--- src/rtl/pipelined_adder_pkg.sv ---
// Shared defaults for the pipelined adder slice.
// Holds only the default operand width and default stage count.
package pipelined_adder_pkg;
  localparam int DEFAULT_WIDTH  = 16;
  localparam int DEFAULT_STAGES = 4;
endpackage

--- src/rtl/pipelined_adder_segment.sv ---
// adder_segment: combinational SEG-bit ripple-carry adder.
// Ports:
//   a, b  : SEG-bit operand slices
//   cin   : carry into the slice LSB
//   sum   : SEG-bit slice sum
//   cout  : carry out of the slice MSB
module adder_segment
  import pipelined_adder_pkg::*;
#(
  parameter int SEG = DEFAULT_WIDTH / DEFAULT_STAGES
) (
  input  logic [SEG-1:0] a,
  input  logic [SEG-1:0] b,
  input  logic           cin,
  output logic [SEG-1:0] sum,
  output logic           cout
);

  logic w_c;

  // Chain of full adders; w_c walks up the slice.
  always_comb begin
    w_c = cin;
    sum = '0;
    for (int i = 0; i < SEG; i++) begin
      sum[i] = a[i] ^ b[i] ^ w_c;
      w_c    = (a[i] & b[i]) | (w_c & (a[i] ^ b[i]));
    end
    cout = w_c;
  end

endmodule

--- src/rtl/pipelined_adder.sv ---
// pipelined_adder: WIDTH-bit a + b + carry_in split over STAGES register
// stages, SEG = WIDTH/STAGES bits resolved per stage. Throughput 1,
// latency STAGES, valid/ready on both sides with full backpressure.
// Optional macro ADDER_SIGNED_OVF_EN adds a registered signed-overflow
// output aligned with sum.
// Ports:
//   clk, rst            : clock, synchronous active-high reset
//   in_valid/in_ready   : operand handshake (a, b, carry_in)
//   out_valid/out_ready : result handshake (sum, carry_out[, overflow])
module pipelined_adder
  import pipelined_adder_pkg::*;
#(
  parameter int WIDTH  = DEFAULT_WIDTH,
  parameter int STAGES = DEFAULT_STAGES
) (
  input  logic             clk,
  input  logic             rst,
  input  logic             in_valid,
  output logic             in_ready,
  input  logic [WIDTH-1:0] a,
  input  logic [WIDTH-1:0] b,
  input  logic             carry_in,
  output logic             out_valid,
  input  logic             out_ready,
  output logic [WIDTH-1:0] sum,
  output logic             carry_out
`ifdef ADDER_SIGNED_OVF_EN
  ,
  output logic             overflow
`endif
);

  localparam int SEG = WIDTH / STAGES;

  if (WIDTH < 1 || STAGES < 1 || (WIDTH % STAGES) != 0) begin : g_bad_cfg
    $error("pipelined_adder: WIDTH must be a positive multiple of STAGES");
  end

  // Stage k registers hold the slice-k result plus everything the later
  // stages still need: full operands and the partial sum so far.
  logic [STAGES-1:0]            r_vld;
  logic [STAGES-1:0][WIDTH-1:0] r_a, r_b, r_sum;
  logic [STAGES-1:0]            r_c;

  logic [STAGES-1:0]            w_vld_in, w_c_in, w_cout;
  logic [STAGES-1:0][WIDTH-1:0] w_a_in, w_b_in, w_psum_in, w_sum_nxt;
  logic [STAGES-1:0][SEG-1:0]   w_slice;
  logic                         w_adv;

  // Gating with rst keeps any handshake from completing during reset.
  assign out_valid = r_vld[STAGES-1] & ~rst;
  assign w_adv     = ~out_valid | out_ready;
  assign in_ready  = w_adv & ~rst;

  for (genvar k = 0; k < STAGES; k++) begin : g_stage
    if (k == 0) begin : g_first
      assign w_vld_in[k]  = in_valid;
      assign w_a_in[k]    = a;
      assign w_b_in[k]    = b;
      assign w_c_in[k]    = carry_in;
      assign w_psum_in[k] = '0;
    end else begin : g_next
      assign w_vld_in[k]  = r_vld[k-1];
      assign w_a_in[k]    = r_a[k-1];
      assign w_b_in[k]    = r_b[k-1];
      assign w_c_in[k]    = r_c[k-1];
      assign w_psum_in[k] = r_sum[k-1];
    end

    adder_segment #(.SEG(SEG)) u_seg (
      .a    (w_a_in[k][k*SEG +: SEG]),
      .b    (w_b_in[k][k*SEG +: SEG]),
      .cin  (w_c_in[k]),
      .sum  (w_slice[k]),
      .cout (w_cout[k])
    );

    // Unresolved bits of the partial sum are always zero, so OR-in works.
    assign w_sum_nxt[k] = w_psum_in[k] | (WIDTH'(w_slice[k]) << (k*SEG));
  end

  always_ff @(posedge clk) begin
    if (rst) begin
      r_vld <= '0;
      r_a   <= '0;
      r_b   <= '0;
      r_sum <= '0;
      r_c   <= '0;
    end else if (w_adv) begin
      for (int k = 0; k < STAGES; k++) begin
        r_vld[k] <= w_vld_in[k];
        r_a[k]   <= w_a_in[k];
        r_b[k]   <= w_b_in[k];
        r_sum[k] <= w_sum_nxt[k];
        r_c[k]   <= w_cout[k];
      end
    end
  end

  assign sum       = r_sum[STAGES-1];
  assign carry_out = r_c[STAGES-1];

  // Operand copies in the last stage are not consumed by anything.
  logic w_unused;
  assign w_unused = ^{r_a[STAGES-1], r_b[STAGES-1]};

`ifdef ADDER_SIGNED_OVF_EN
  logic r_ovf, w_ovf_nxt;

  // Operand MSBs reach the last stage with the operands themselves.
  assign w_ovf_nxt = (w_a_in[STAGES-1][WIDTH-1] == w_b_in[STAGES-1][WIDTH-1]) &&
                     (w_sum_nxt[STAGES-1][WIDTH-1] != w_a_in[STAGES-1][WIDTH-1]);

  always_ff @(posedge clk) begin
    if (rst)        r_ovf <= 1'b0;
    else if (w_adv) r_ovf <= w_ovf_nxt;
  end

  assign overflow = r_ovf;
`endif

endmodule
--- config.mk ---
export PLATFORM = asap7
export DESIGN_NAME = pipelined_adder
export DESIGN_NICKNAME = d
export VERILOG_FILES = /design/src/rtl/pipelined_adder_pkg.sv /design/src/rtl/pipelined_adder_segment.sv /design/src/rtl/pipelined_adder.sv
export SDC_FILE = /design/constraint.sdc
export NUM_CORES = 1
export LEC_CHECK = 0
export BUFFER_PORTS_ARGS = -buffer_cell BUFx4_ASAP7_75t_R
export CORE_MARGIN = 2
export CORE_UTILIZATION = 40
export CORNER = TC
export DETAILED_ROUTE_END_ITERATION = 10
export GPL_TIMING_DRIVEN = 0
export PLACE_DENSITY_LB_ADDON = 0.1
export SETUP_SLACK_MARGIN = 30.0
export SLEW_MARGIN = 20
export SYNTH_ARGS = -nofsm -noshare
export SYNTH_HDL_FRONTEND = slang
export SYNTH_SLANG_ARGS = --single-unit
--- constraint.sdc ---
# times in ps, capacitances in fF
create_clock -name clk -period 320 [get_ports clk]
set_input_delay 0 -clock clk [delete_from_list [all_inputs] [get_ports clk]]
set_output_delay 0 -clock clk [all_outputs]
set_load 3 [all_outputs]
==> results of run 1 <==
worst min path at each step:
| stage | startpoint | to | slack, ps | cells past startpoint |
|---|---|---|---|---|
| 2_1_floorplan | a[10] | r_a[10]$_SDFFE_PP0P_ | 3 | 2 |
| 3_3_place_gp | b[8] | r_b[8]$_SDFFE_PP0P_ | 29 | 3 |
| 3_5_place_dp | b[8] | r_b[8]$_SDFFE_PP0P_ | 29 | 3 |
| 4_1_cts | b[2] | r_sum[2]$_SDFFE_PP0P_ | 0.5 | 5 |
| 5_1_grt | a[0] | r_sum[0]$_SDFFE_PP0P_ | 1 | 5 |
| 6_report | a[0] | r_sum[0]$_SDFFE_PP0P_ | 3 | 5 |
power groups by stage:
stage	clock [mW]	combinational [mW]	sequential, mW
3_5_place_dp	0	0.138	0.413
5_1_grt	0.249	0.170	0.399
2_1_floorplan	0	0.108	0.410
4_1_cts	0.240	0.161	0.398
6_report	0.236	0.160	0.398
3_3_place_gp	0	0.137	0.413
state kept, by name, indices dropped and copies added (netlist names):
name	cells
r_vld	4
r_c	4
r_sum	24
sum	16
r_a	24
r_b	24
worst register-to-register path: stages, from the launching register on:
cell and delay (ps):
DFFHQNx1 57, INVx1 16, FAx1 24, INVx1 17
FAx1 22, INVx1 17, FAx1 23, INVx1 18
FAx1 45, OA21x2 23, AOI211x1 14
metal layers:
layer | track usage | share of wire
M2 | 0.133 | 0.45
M4 | 0.0159 | 0.056
M6 | 0 | 0
M7 | 0 | 0
M3 | 0.107 | 0.45
M5 | 0.0204 | 0.035
cells in the mapped netlist:
cell type   n  area [µm²]
DFFHQNx1   96        28.0
OA21x2     71        7.25
AOI211x1   70        12.2
INVx1      58        2.54
BUFx2      30        2.19
AOI21x1    25        2.92
OAI21x1    25        2.92
OR3x1      25        2.19
BUFx4f     19        2.22
FAx1       16        3.27
BUFx6f      6       0.875
BUFx3       5       0.437
NOR2x1      2       0.175
NOR2x2      1       0.146
through the flow:
step	utilization	worst slack (ps)	std cells	cell area, µm²	hold slack (ps)
global placement	0.462	19.9	597	75.6	29.0
CTS	0.518	23.7	711	84.9	0.506
global route	0.519	10.7	712	85.0	1.40
detailed placement	0.462	20.2	597	75.6	29.2
finish	0.519	29.1	712	85.0	3.16
floorplan	-	33.8	449	67.3	2.78
area by class of cell:
| cell class | instances | area, µm² | area share |
|---|---|---|---|
| multi-input combinational | 235 | 31.1 | 0.366 |
| sequential | 96 | 28.0 | 0.329 |
| timing repair buffer | 153 | 12.8 | 0.151 |
| buffer | 60 | 5.72 | 0.0672 |
| tap | 94 | 2.74 | 0.0322 |
| inverter | 58 | 2.55 | 0.0300 |
| clock buffer | 16 | 2.10 | 0.0247 |
cell families (layout without fill, tap and decap cells):
| logic type | Yosys count | in the layout |
|---|---|---|
| AO/OA/AOI/OAI | 191 | 191 |
| adder cells (fa/ha/maj) | 16 | 16 |
| buffers and inverters | 118 | 287 |
| flip-flops | 96 | 96 |
| AND/OR/NAND/NOR | 28 | 28 |
what timing repair did:
item,CTS,global route
resized for setup,0,1
pin swaps,11,1
hold buffers,93,0
endpoints found under the hold margin,96,0
setup endpoints to repair,3,3
setup buffers,5,1
==> out/results.ini, run 1 <==
[worst_setup_path]
cp.required_ps = 371
startpoint = r_a[4]$_SDFFE_PP0P_
worst-path-max-fanout = 2
crit_type = reg2reg
reg2reg_from = r_a[4]$_SDFFE_PP0P_
critPathArrivalTime_ps = 341
end_kind = flop
critical_path.endpoint = r_sum[23]$_SDFFE_PP0P_
path_buf_inv = 4
cp.depth = 10
cp_slowest_stage_delay_ps = 57
rr_endpoint = r_sum[23]$_SDFFE_PP0P_
path_cells = INVx1 -> FAx1 -> INVx1 -> FAx1 -> INVx1 -> FAx1 -> INVx1 -> FAx1 -> OA21x2 -> AOI211x1
r2r_slack_ps = 29
cp_top_family = adder cells
critPathLaunchType = flop
ff2ff_path_depth = 10
cp_slowest_cell = DFFHQNx1

[logic_synthesis]
synth_comb_area_leader = compound AO/OA/AOI/OAI gates
syn_inst = 449
synth-simple-area-share = 0.0372
yosys_warnings = 1
netlist_area_um2 = 67.3
synth_fa_ha_area_frac = 0.0485
synth_xor_xnor_area_share = 0
ys_seq_area_frac = 0.416
synth_cell_types = 14
syn_nets = 502
ys_ff_latch = 96
syn_area_per_cell_um2 = 0.150
synth_compound_area_frac = 0.376

[timing]
fmax_ghz = 3.44
timing.setup.tns_ps = 0
slew_viol_final = 0
max_slew_margin = 0.787
hold_viol_final = 0
setup_viol = 0
worstMarginPinSlew_ps = 68.0
skew_ps = 4.43
rsz0062_at_grt = true
layout_min_cycle_time_ps = 291
finalCritPeriodShare = 0.909

[outcome]
outcome = finished, final reports clean

[floorplanning]
initial_core_util = 0.411
io_pins = 56
fp.dieArea_um2 = 288
fp.dieW_um = 17.0
die_h_um = 17.0
rows = 47
core_area_um2 = 164

[drt]
m3WireLength_um = 576
vias_per_cell = 6.05
vias = 4311
drtAntennaViolNets = 0
drc = 0
dr_wl_m4_um = 71
drt_wl_total_um = 1270
drt-pass1-iter-count = 3
wl_m2_um = 576
wire_per_inst_um = 1.78
drt-initial-drc-count = 63

[final_layout]
fin_nets = 666
syn2layout_area_growth_pct = 26.2
final_cell_mix = 126 x BUFx2, 96 x DFFHQNx1, 71 x OA21x2
final_common_cell = BUFx2
nFillCells = 862
antenna_cells = 0
drive_above_1_share = 0.489

[placement]
hpwl_um = 936
portBuffers = 54
globalplace.congestion = 0.542

[hold_path]
hold_path.class = in2reg

[power]
swShare = 0.252
p_switching_mw = 0.200
pwr-share-clk = 0.297
intPower_mw = 0.594
pwr-share-seq = 0.501
total_power_mw = 0.794
leakagePower_nw = 71.7
irDropWorstVdd_mv = 3.23
p_per_area_nw_per_um2 = 9340
combPwrFrac = 0.202

[global_routing]
grt_overflow_total = 0
grtUsageTotal = 0.0566
grt_pass1_vias = 4170
grt_pass1_wl_um = 2110
grt_start_max_net_pins = 15

[clocking]
cts_root_buf = BUFx4
htreeDepth = 3
clk_transition_reported_paths_ps = 26
clock_latency_ps = 65
cts_max_path_buffers = 2
cts_tree = built
cts_sinks = 96
cts_inserted_buffers = 9

[job]
maxCapViolCount = 0

(Power assumes the default switching activity.)
==> inputs of run 2 (changes only) <==
==> constraint.sdc (replaced) <==
# times in ps, capacitances in fF
create_clock -name clk -period 320 [get_ports clk]
set_input_delay 64 -clock clk [delete_from_list [all_inputs] [get_ports clk]]
set_output_delay 64 -clock clk [all_outputs]
set_load 3 [all_outputs]
==> out/results.ini, run 2 (synthesized netlist as in run 1, its figures left out) <==
[worst_setup_path]
worst-path-max-fanout = 2  ; unchanged
crit_type = reg2reg
end_kind = flop
critPathArrivalTime_ps = 341  ; about the same
cp_slowest_stage_delay_ps = 57  ; about the same
path_buf_inv = 4  ; unchanged
cp_slowest_cell = DFFHQNx1
critPathLaunchType = flop
cp.required_ps = 370  ; about the same
cp_top_family = adder cells
path_cells = INVx1 -> FAx1 -> INVx1 -> FAx1 -> INVx1 -> FAx1 -> INVx1 -> FAx1 -> OA21x2 -> AOI211x1

[global_routing]
grt_pass1_vias = 3866  ; -7.3%
grt_pass1_wl_um = 2040  ; -3.2%
grtUsageTotal = 0.0557  ; -0.000812
grt_start_max_net_pins = 15  ; unchanged
grt_overflow_total = 0  ; unchanged

[timing]
setup_ws_ps = 29.7  ; +0.686 ps
timing.setup.tns_ps = 0  ; unchanged
rsz0062_at_grt = true
slew_viol_final = 0  ; unchanged
finalCritPeriodShare = 0.907  ; -0.00214
fmax_ghz = 3.45  ; +0.24%
layout_min_cycle_time_ps = 290  ; -0.686 ps
max_slew_margin = 0.775  ; -0.0121
skew_ps = 4.19  ; -0.245 ps
setup_viol = 0  ; unchanged
hold_viol_final = 0  ; unchanged
worstMarginPinSlew_ps = 71.9  ; +3.86 ps

[clocking]
cts_max_path_buffers = 2  ; unchanged
hold_buffers = 0  ; -100%
cts_root_buf = BUFx4
htreeDepth = 3  ; unchanged
cts_sinks = 96  ; unchanged
clk_transition_reported_paths_ps = 27  ; about the same
clock_latency_ps = 65  ; about the same
cts_tree = built
cts_inserted_buffers = 9  ; unchanged

[drt]
drtAntennaViolNets = 0  ; unchanged
wire_per_inst_um = 2.01  ; +13%
wl_m2_um = 566  ; -1.7%
vias_per_cell = 6.46  ; +6.6%
dr_wl_m4_um = 83  ; +17%
m3WireLength_um = 558  ; -3.1%
drt-initial-drc-count = 70  ; +11%
drt_wl_total_um = 1260  ; -0.87%
drt-pass1-iter-count = 3  ; unchanged
drc = 0  ; unchanged
vias = 4041  ; -6.3%

[placement]
globalplace.congestion = 0.542  ; unchanged
portBuffers = 54  ; unchanged
place_area_um2 = 75.6  ; unchanged
hpwl_um = 936  ; unchanged
place_ws_ps = -4.36  ; -24.5 ps

[floorplanning]
fp.dieW_um = 17.0  ; unchanged
rows = 47  ; unchanged
io_pins = 56  ; unchanged
core_area_um2 = 164  ; unchanged
die_h_um = 17.0  ; unchanged
fp.dieArea_um2 = 288  ; unchanged
initial_core_util = 0.411  ; unchanged

[final_layout]
largestRegisters = r_a x24, r_b x24, r_sum x24
final_area_um2 = 79.2  ; -6.9%
antenna_cells = 0  ; unchanged
fin_nets = 580  ; -13%
final_cell_mix = 96 x DFFHQNx1, 71 x OA21x2, 70 x AOI211x1
final_common_cell = DFFHQNx1
syn2layout_area_growth_pct = 17.6
drive_above_1_share = 0.408  ; -0.0808

[outcome]
outcome = finished, final reports clean

[job]
maxCapViolCount = 0  ; unchanged

[power]
swShare = 0.252  ; +0.000379
p_switching_mw = 0.196  ; -2.3%
combPwrFrac = 0.182  ; -0.020
p_per_area_nw_per_um2 = 9790  ; +4.7%
pwr-share-clk = 0.304  ; +0.007
intPower_mw = 0.579  ; -2.5%
leakagePower_nw = 67.4  ; -5.9%
pwr-share-seq = 0.513  ; +0.012
irDropWorstVdd_mv = 3.10  ; -4.3%

[hold_path]
hold_path.class = in2reg

[run 2: path summary, 6_finish.rpt]
| kind | depth (start not counted) | slack [ps] | startpoint | endpoint |
|---|---|---|---|---|
| max reg2reg | 10 | 30 | r_a[4]$_SDFFE_PP0P_ | r_sum[23]$_SDFFE_PP0P_ |
| max | 10 | 30 | r_a[4]$_SDFFE_PP0P_ | r_sum[23]$_SDFFE_PP0P_ |
| min reg2reg | 1 | 57 | r_b[29]$_SDFFE_PP0P_ | r_b[29]$_SDFFE_PP0P_ |
| min | 3 | 21 | a[10] | r_a[10]$_SDFFE_PP0P_ |
[run 2: area by class of cell]
cell class,instances,area [µm²]
clock buffers,16,2.10
multi-input cells,235,31.2
inverters,58,2.55
well taps,94,2.74
fillers,875,84.6
repair buffers,67,6.71
plain buffers,60,5.92
flip-flops and latches,96,28.0
[run 2: per-layer routing]
metal | global-route usage | part of all wire
M2 | 0.131 | 0.45
M3 | 0.102 | 0.44
M4 | 0.0189 | 0.066
M5 | 0.0209 | 0.040
M6 | 0 | 0
M7 | 0 | 0
[run 2: power groups by stage]
| stage | Clock [mW] | Combinational (mW) | Sequential, mW |
|---|---|---|---|
| detailed placement | 0 | 0.138 | 0.413 |
| global placement | 0 | 0.137 | 0.413 |
| CTS | 0.240 | 0.141 | 0.398 |
| global route | 0.249 | 0.150 | 0.399 |
| floorplan | 0 | 0.108 | 0.410 |
| finish | 0.236 | 0.141 | 0.398 |
[run 2: what timing repair did]
action	4_1_cts	5_1_grt
setup buffers	10	3
gates resized for setup	4	5
setup endpoints to repair	5	5
pin swaps	13	1
gates cloned	0	0
[run 2: worst min-delay path: stages]
cell and delay [ps]:
BUFx4 22, OAI21x1 8, AOI21x1 8
[run 2: per-stage QoR]
step	util	std cells	power, mW	hold WS, ps
finish	0.483	626	0.775	20.5
global route	0.483	626	0.798	15.5
CTS	0.480	623	0.779	17.6
detailed placement	0.462	597	0.551	57.8
global placement	0.462	597	0.550	58.0
floorplan	-	449	0.517	56.3
==> inputs of run 3 (changes only) <==
--- a/config.mk
+++ b/config.mk
@@ -6,6 +6,7 @@
 export NUM_CORES = 1
 export LEC_CHECK = 0
 export BUFFER_PORTS_ARGS = -buffer_cell BUFx4_ASAP7_75t_R
+export CORE_ASPECT_RATIO = 2
 export CORE_MARGIN = 2
 export CORE_UTILIZATION = 40
 export CORNER = TC
@@ -16,4 +17,6 @@
 export SLEW_MARGIN = 20
 export SYNTH_ARGS = -nofsm -noshare
 export SYNTH_HDL_FRONTEND = slang
+export SYNTH_HIERARCHICAL = 1
+export SYNTH_MINIMUM_KEEP_SIZE = 0
 export SYNTH_SLANG_ARGS = --single-unit
==> out/results.ini, run 3 <==
[placement]
globalplace.congestion = 0.544  ; +0.37%
hpwl_um = 1160  ; +24%
place_area_um2 = 79.6  ; +5.3%
portBuffers = 53  ; -1.9%
place_ws_ps = -33.0  ; -28.6 ps

[global_routing]
use_m4 = 0.0186  ; -0.000373
grt_start_max_net_pins = 17  ; +2
grtUsageTotal = 0.0611  ; +0.00538
gr-usage-m2 = 0.109  ; -0.0223
grt_pass1_wl_um = 2340  ; +14%
grt.busiest_layer = M3
grt_overflow_total = 0  ; unchanged
grt_pass1_vias = 4406  ; +14%
use_m3 = 0.145  ; +0.0434

[drt]
vias = 4274  ; +5.8%
drtAntennaViolNets = 0  ; unchanged
drt-initial-drc-count = 68  ; -2.9%
vias_per_cell = 6.03  ; -6.6%
wl_m2_um = 513  ; -9.4%
dr_wl_m4_um = 67  ; -19%
wire_per_inst_um = 2.06  ; +2.6%
m3WireLength_um = 831  ; +49%
drc = 0  ; unchanged
drt_wl_total_um = 1460  ; +16%
drt-pass1-iter-count = 3  ; unchanged

[timing]
finalCritPeriodShare = 1.02  ; +0.115
skew_ps = 5.74  ; +1.55 ps
hold_viol_final = 0  ; unchanged
worstMarginPinSlew_ps = 73.8  ; +1.95 ps
setup_viol = 3  ; +3
slew_viol_final = 0  ; unchanged
layout_min_cycle_time_ps = 327  ; +37.0 ps
setup_ws_ps = -7.21  ; -37.0 ps
rsz0062_at_grt = true
fmax_ghz = 3.06  ; -11%
max_slew_margin = 0.769  ; -0.00609

[floorplanning]
initial_core_util = 0.412  ; +0.000563
core_area_um2 = 171  ; +4.1%
fp.dieW_um = 13.4  ; -21%
rows = 68  ; +45%
die_h_um = 22.7  ; +34%
fp.dieArea_um2 = 304  ; +5.5%
io_pins = 56  ; unchanged

[worst_setup_path]
cp.required_ps = 373  ; +3 ps
path_buf_inv = 5  ; +1
cp_slowest_cell = DFFHQNx1
cp_slowest_stage_delay_ps = 63  ; +6 ps
critPathLaunchType = flop
end_kind = flop
crit_type = reg2reg
path_cells = INVx1 -> FAx1 -> INVx3 -> FAx1 -> INVx3 -> FAx1 -> INVx3 -> FAx1 -> INVx3 -> OAI21x1 -> AOI21x1
cp_top_family = adder cells
worst-path-max-fanout = 2  ; unchanged
critPathArrivalTime_ps = 380  ; +40 ps

[outcome]
outcome = finished with violations
violations = negative setup slack

[logic_synthesis]
syn_nets = 546  ; +8.8%
ys_top_cells_by_count = 96 x DFFHQNx1, 51 x OA21x2, 50 x AOI211x1, 46 x INVx1
yosys.cell_count.top_type = DFFHQNx1
postSynth.asyncResetShare = 0  ; unchanged
synthFlopType = DFFHQNx1
ys_seq_area_frac = 0.399  ; -0.0170
synth_cell_types = 17  ; +3
netlist_area_um2 = 70.2  ; +4.3%
yosys_warnings = 36  ; +35
syn_inst = 493  ; +9.8%
syn_area_per_cell_um2 = 0.142  ; -5.0%
synth.top_cell.area_share = 0.399  ; -0.0170
yosysTopAreaCell = DFFHQNx1
ys_ff_latch = 96  ; unchanged
synthTopCellsByArea = DFFHQNx1 40%, AOI211x1 12%, AOI21x1 7.5%

[final_layout]
final_area_um2 = 83.6  ; +5.6%
final_cell_mix = 96 x DFFHQNx1, 57 x BUFx4, 51 x OA21x2
largestRegisters = r_a x24, r_b x24, r_sum x24
drive_above_1_share = 0.407  ; -0.00126
fin_nets = 621  ; +7.1%
syn2layout_area_growth_pct = 19.0
antenna_cells = 0  ; unchanged
final_common_cell = DFFHQNx1

[clocking]
cts_sinks = 96  ; unchanged
cts_tree = built
cts_inserted_buffers = 9  ; unchanged
cts_root_buf = BUFx4
cts_max_path_buffers = 2  ; unchanged
hold_buffers = 0  ; unchanged
htreeDepth = 3  ; unchanged
clock_latency_ps = 68  ; +3 ps
clk_transition_reported_paths_ps = 32  ; +5 ps

[hold_path]
hold_path.class = in2reg

[job]
maxCapViolCount = 0  ; unchanged

[power]
pwr-share-clk = 0.324  ; +0.020
pwr-share-seq = 0.487  ; -0.026
swShare = 0.276  ; +0.0240
intPower_mw = 0.587  ; +1.4%
combPwrFrac = 0.189  ; +0.007
p_per_area_nw_per_um2 = 9710  ; -0.74%
irDropWorstVdd_mv = 3.15  ; +1.7%
p_switching_mw = 0.224  ; +15%
leakagePower_nw = 72.7  ; +7.7%
total_power_mw = 0.812  ; +4.8%

run 3: changes by cell type after synthesis, sizes merged:
cell / delta
AOI21: +20
INV: +20
OA21: -20
OAI21: +20
AOI211: -20
OR3: +20
BUF: +4
run 3: layout make-up:
type	instances	area [µm²]
well taps	136	3.97
clock buffers	13	2.07
repair buffers	64	6.53
clock inverters	3	0.496
fillers	886	86.9
inverters	78	4.42
multi-input cells	255	32.0
flip-flops and latches	96	28.0
plain buffers	64	6.14
run 3: cell families after synthesis:
kind of cell / synth area share
flip-flops: 0.399
buffers and inverters: 0.146
AO/OA/AOI/OAI: 0.348
AND/OR/NAND/NOR: 0.0606
adder cells (fa/ha/maj): 0.0465
run 3: what timing repair did:
action,CTS,global route
gates resized for setup,11,7
pin swaps,8,11
gates cloned,0,0
setup buffers,5,6
setup endpoints to repair,7,11
run 3: per-stage QoR:
step           hold WS [ps]  instances  TNS (ps)   util
2_1_floorplan          56.3        493         0      -
3_3_place_gp           58.0        682     -42.7  0.467
3_5_place_dp           57.7        682     -55.2  0.467
4_1_cts                14.7        703     -26.7  0.486
5_1_grt                12.1        709     -58.1  0.490
6_report               15.9        709     -11.5  0.490
run 3: routing by layer:
| metal | vias up | share of wire |
|---|---|---|
| M2 | 2402 | 0.35 |
| M5 | 0 | 0.035 |
| M3 | 95 | 0.57 |
| M4 | 33 | 0.046 |
| M7 | - | 0 |
| M1 | 1744 | - |
| M6 | 0 | 0 |
run 3: power by group through the flow:
stage	clock network, mW	logic [mW]	registers [mW]
after floorplan	0	0.119	0.407
after global placement	0	0.151	0.410
after detailed placement	0	0.151	0.410
after CTS	0.265	0.154	0.395
after global routing	0.275	0.162	0.397
final	0.263	0.153	0.395
run 3: path summary, 6_finish.rpt:
kind	startpoint	end	slack, ps	cells after the start
max	r_c[1]$_SDFFE_PP0P_	r_sum[43]$_SDFFE_PP0P_	-7	11
min	b[14]	r_b[14]$_SDFFE_PP0P_	16	3
min reg2reg	sum[6]$_SDFFE_PP0P_	sum[6]$_SDFFE_PP0P_	57	1
max reg2reg	r_c[1]$_SDFFE_PP0P_	r_sum[43]$_SDFFE_PP0P_	-7	11
run 3: worst reg2reg max path, delay by kind of cell (launching register included):
| family | cells | stage delay [ps] |
|---|---|---|
| compound gates | 2 | 26 |
| flops | 1 | 63 |
| buf+inv | 5 | 70 |
| fa+ha+maj | 4 | 156 |
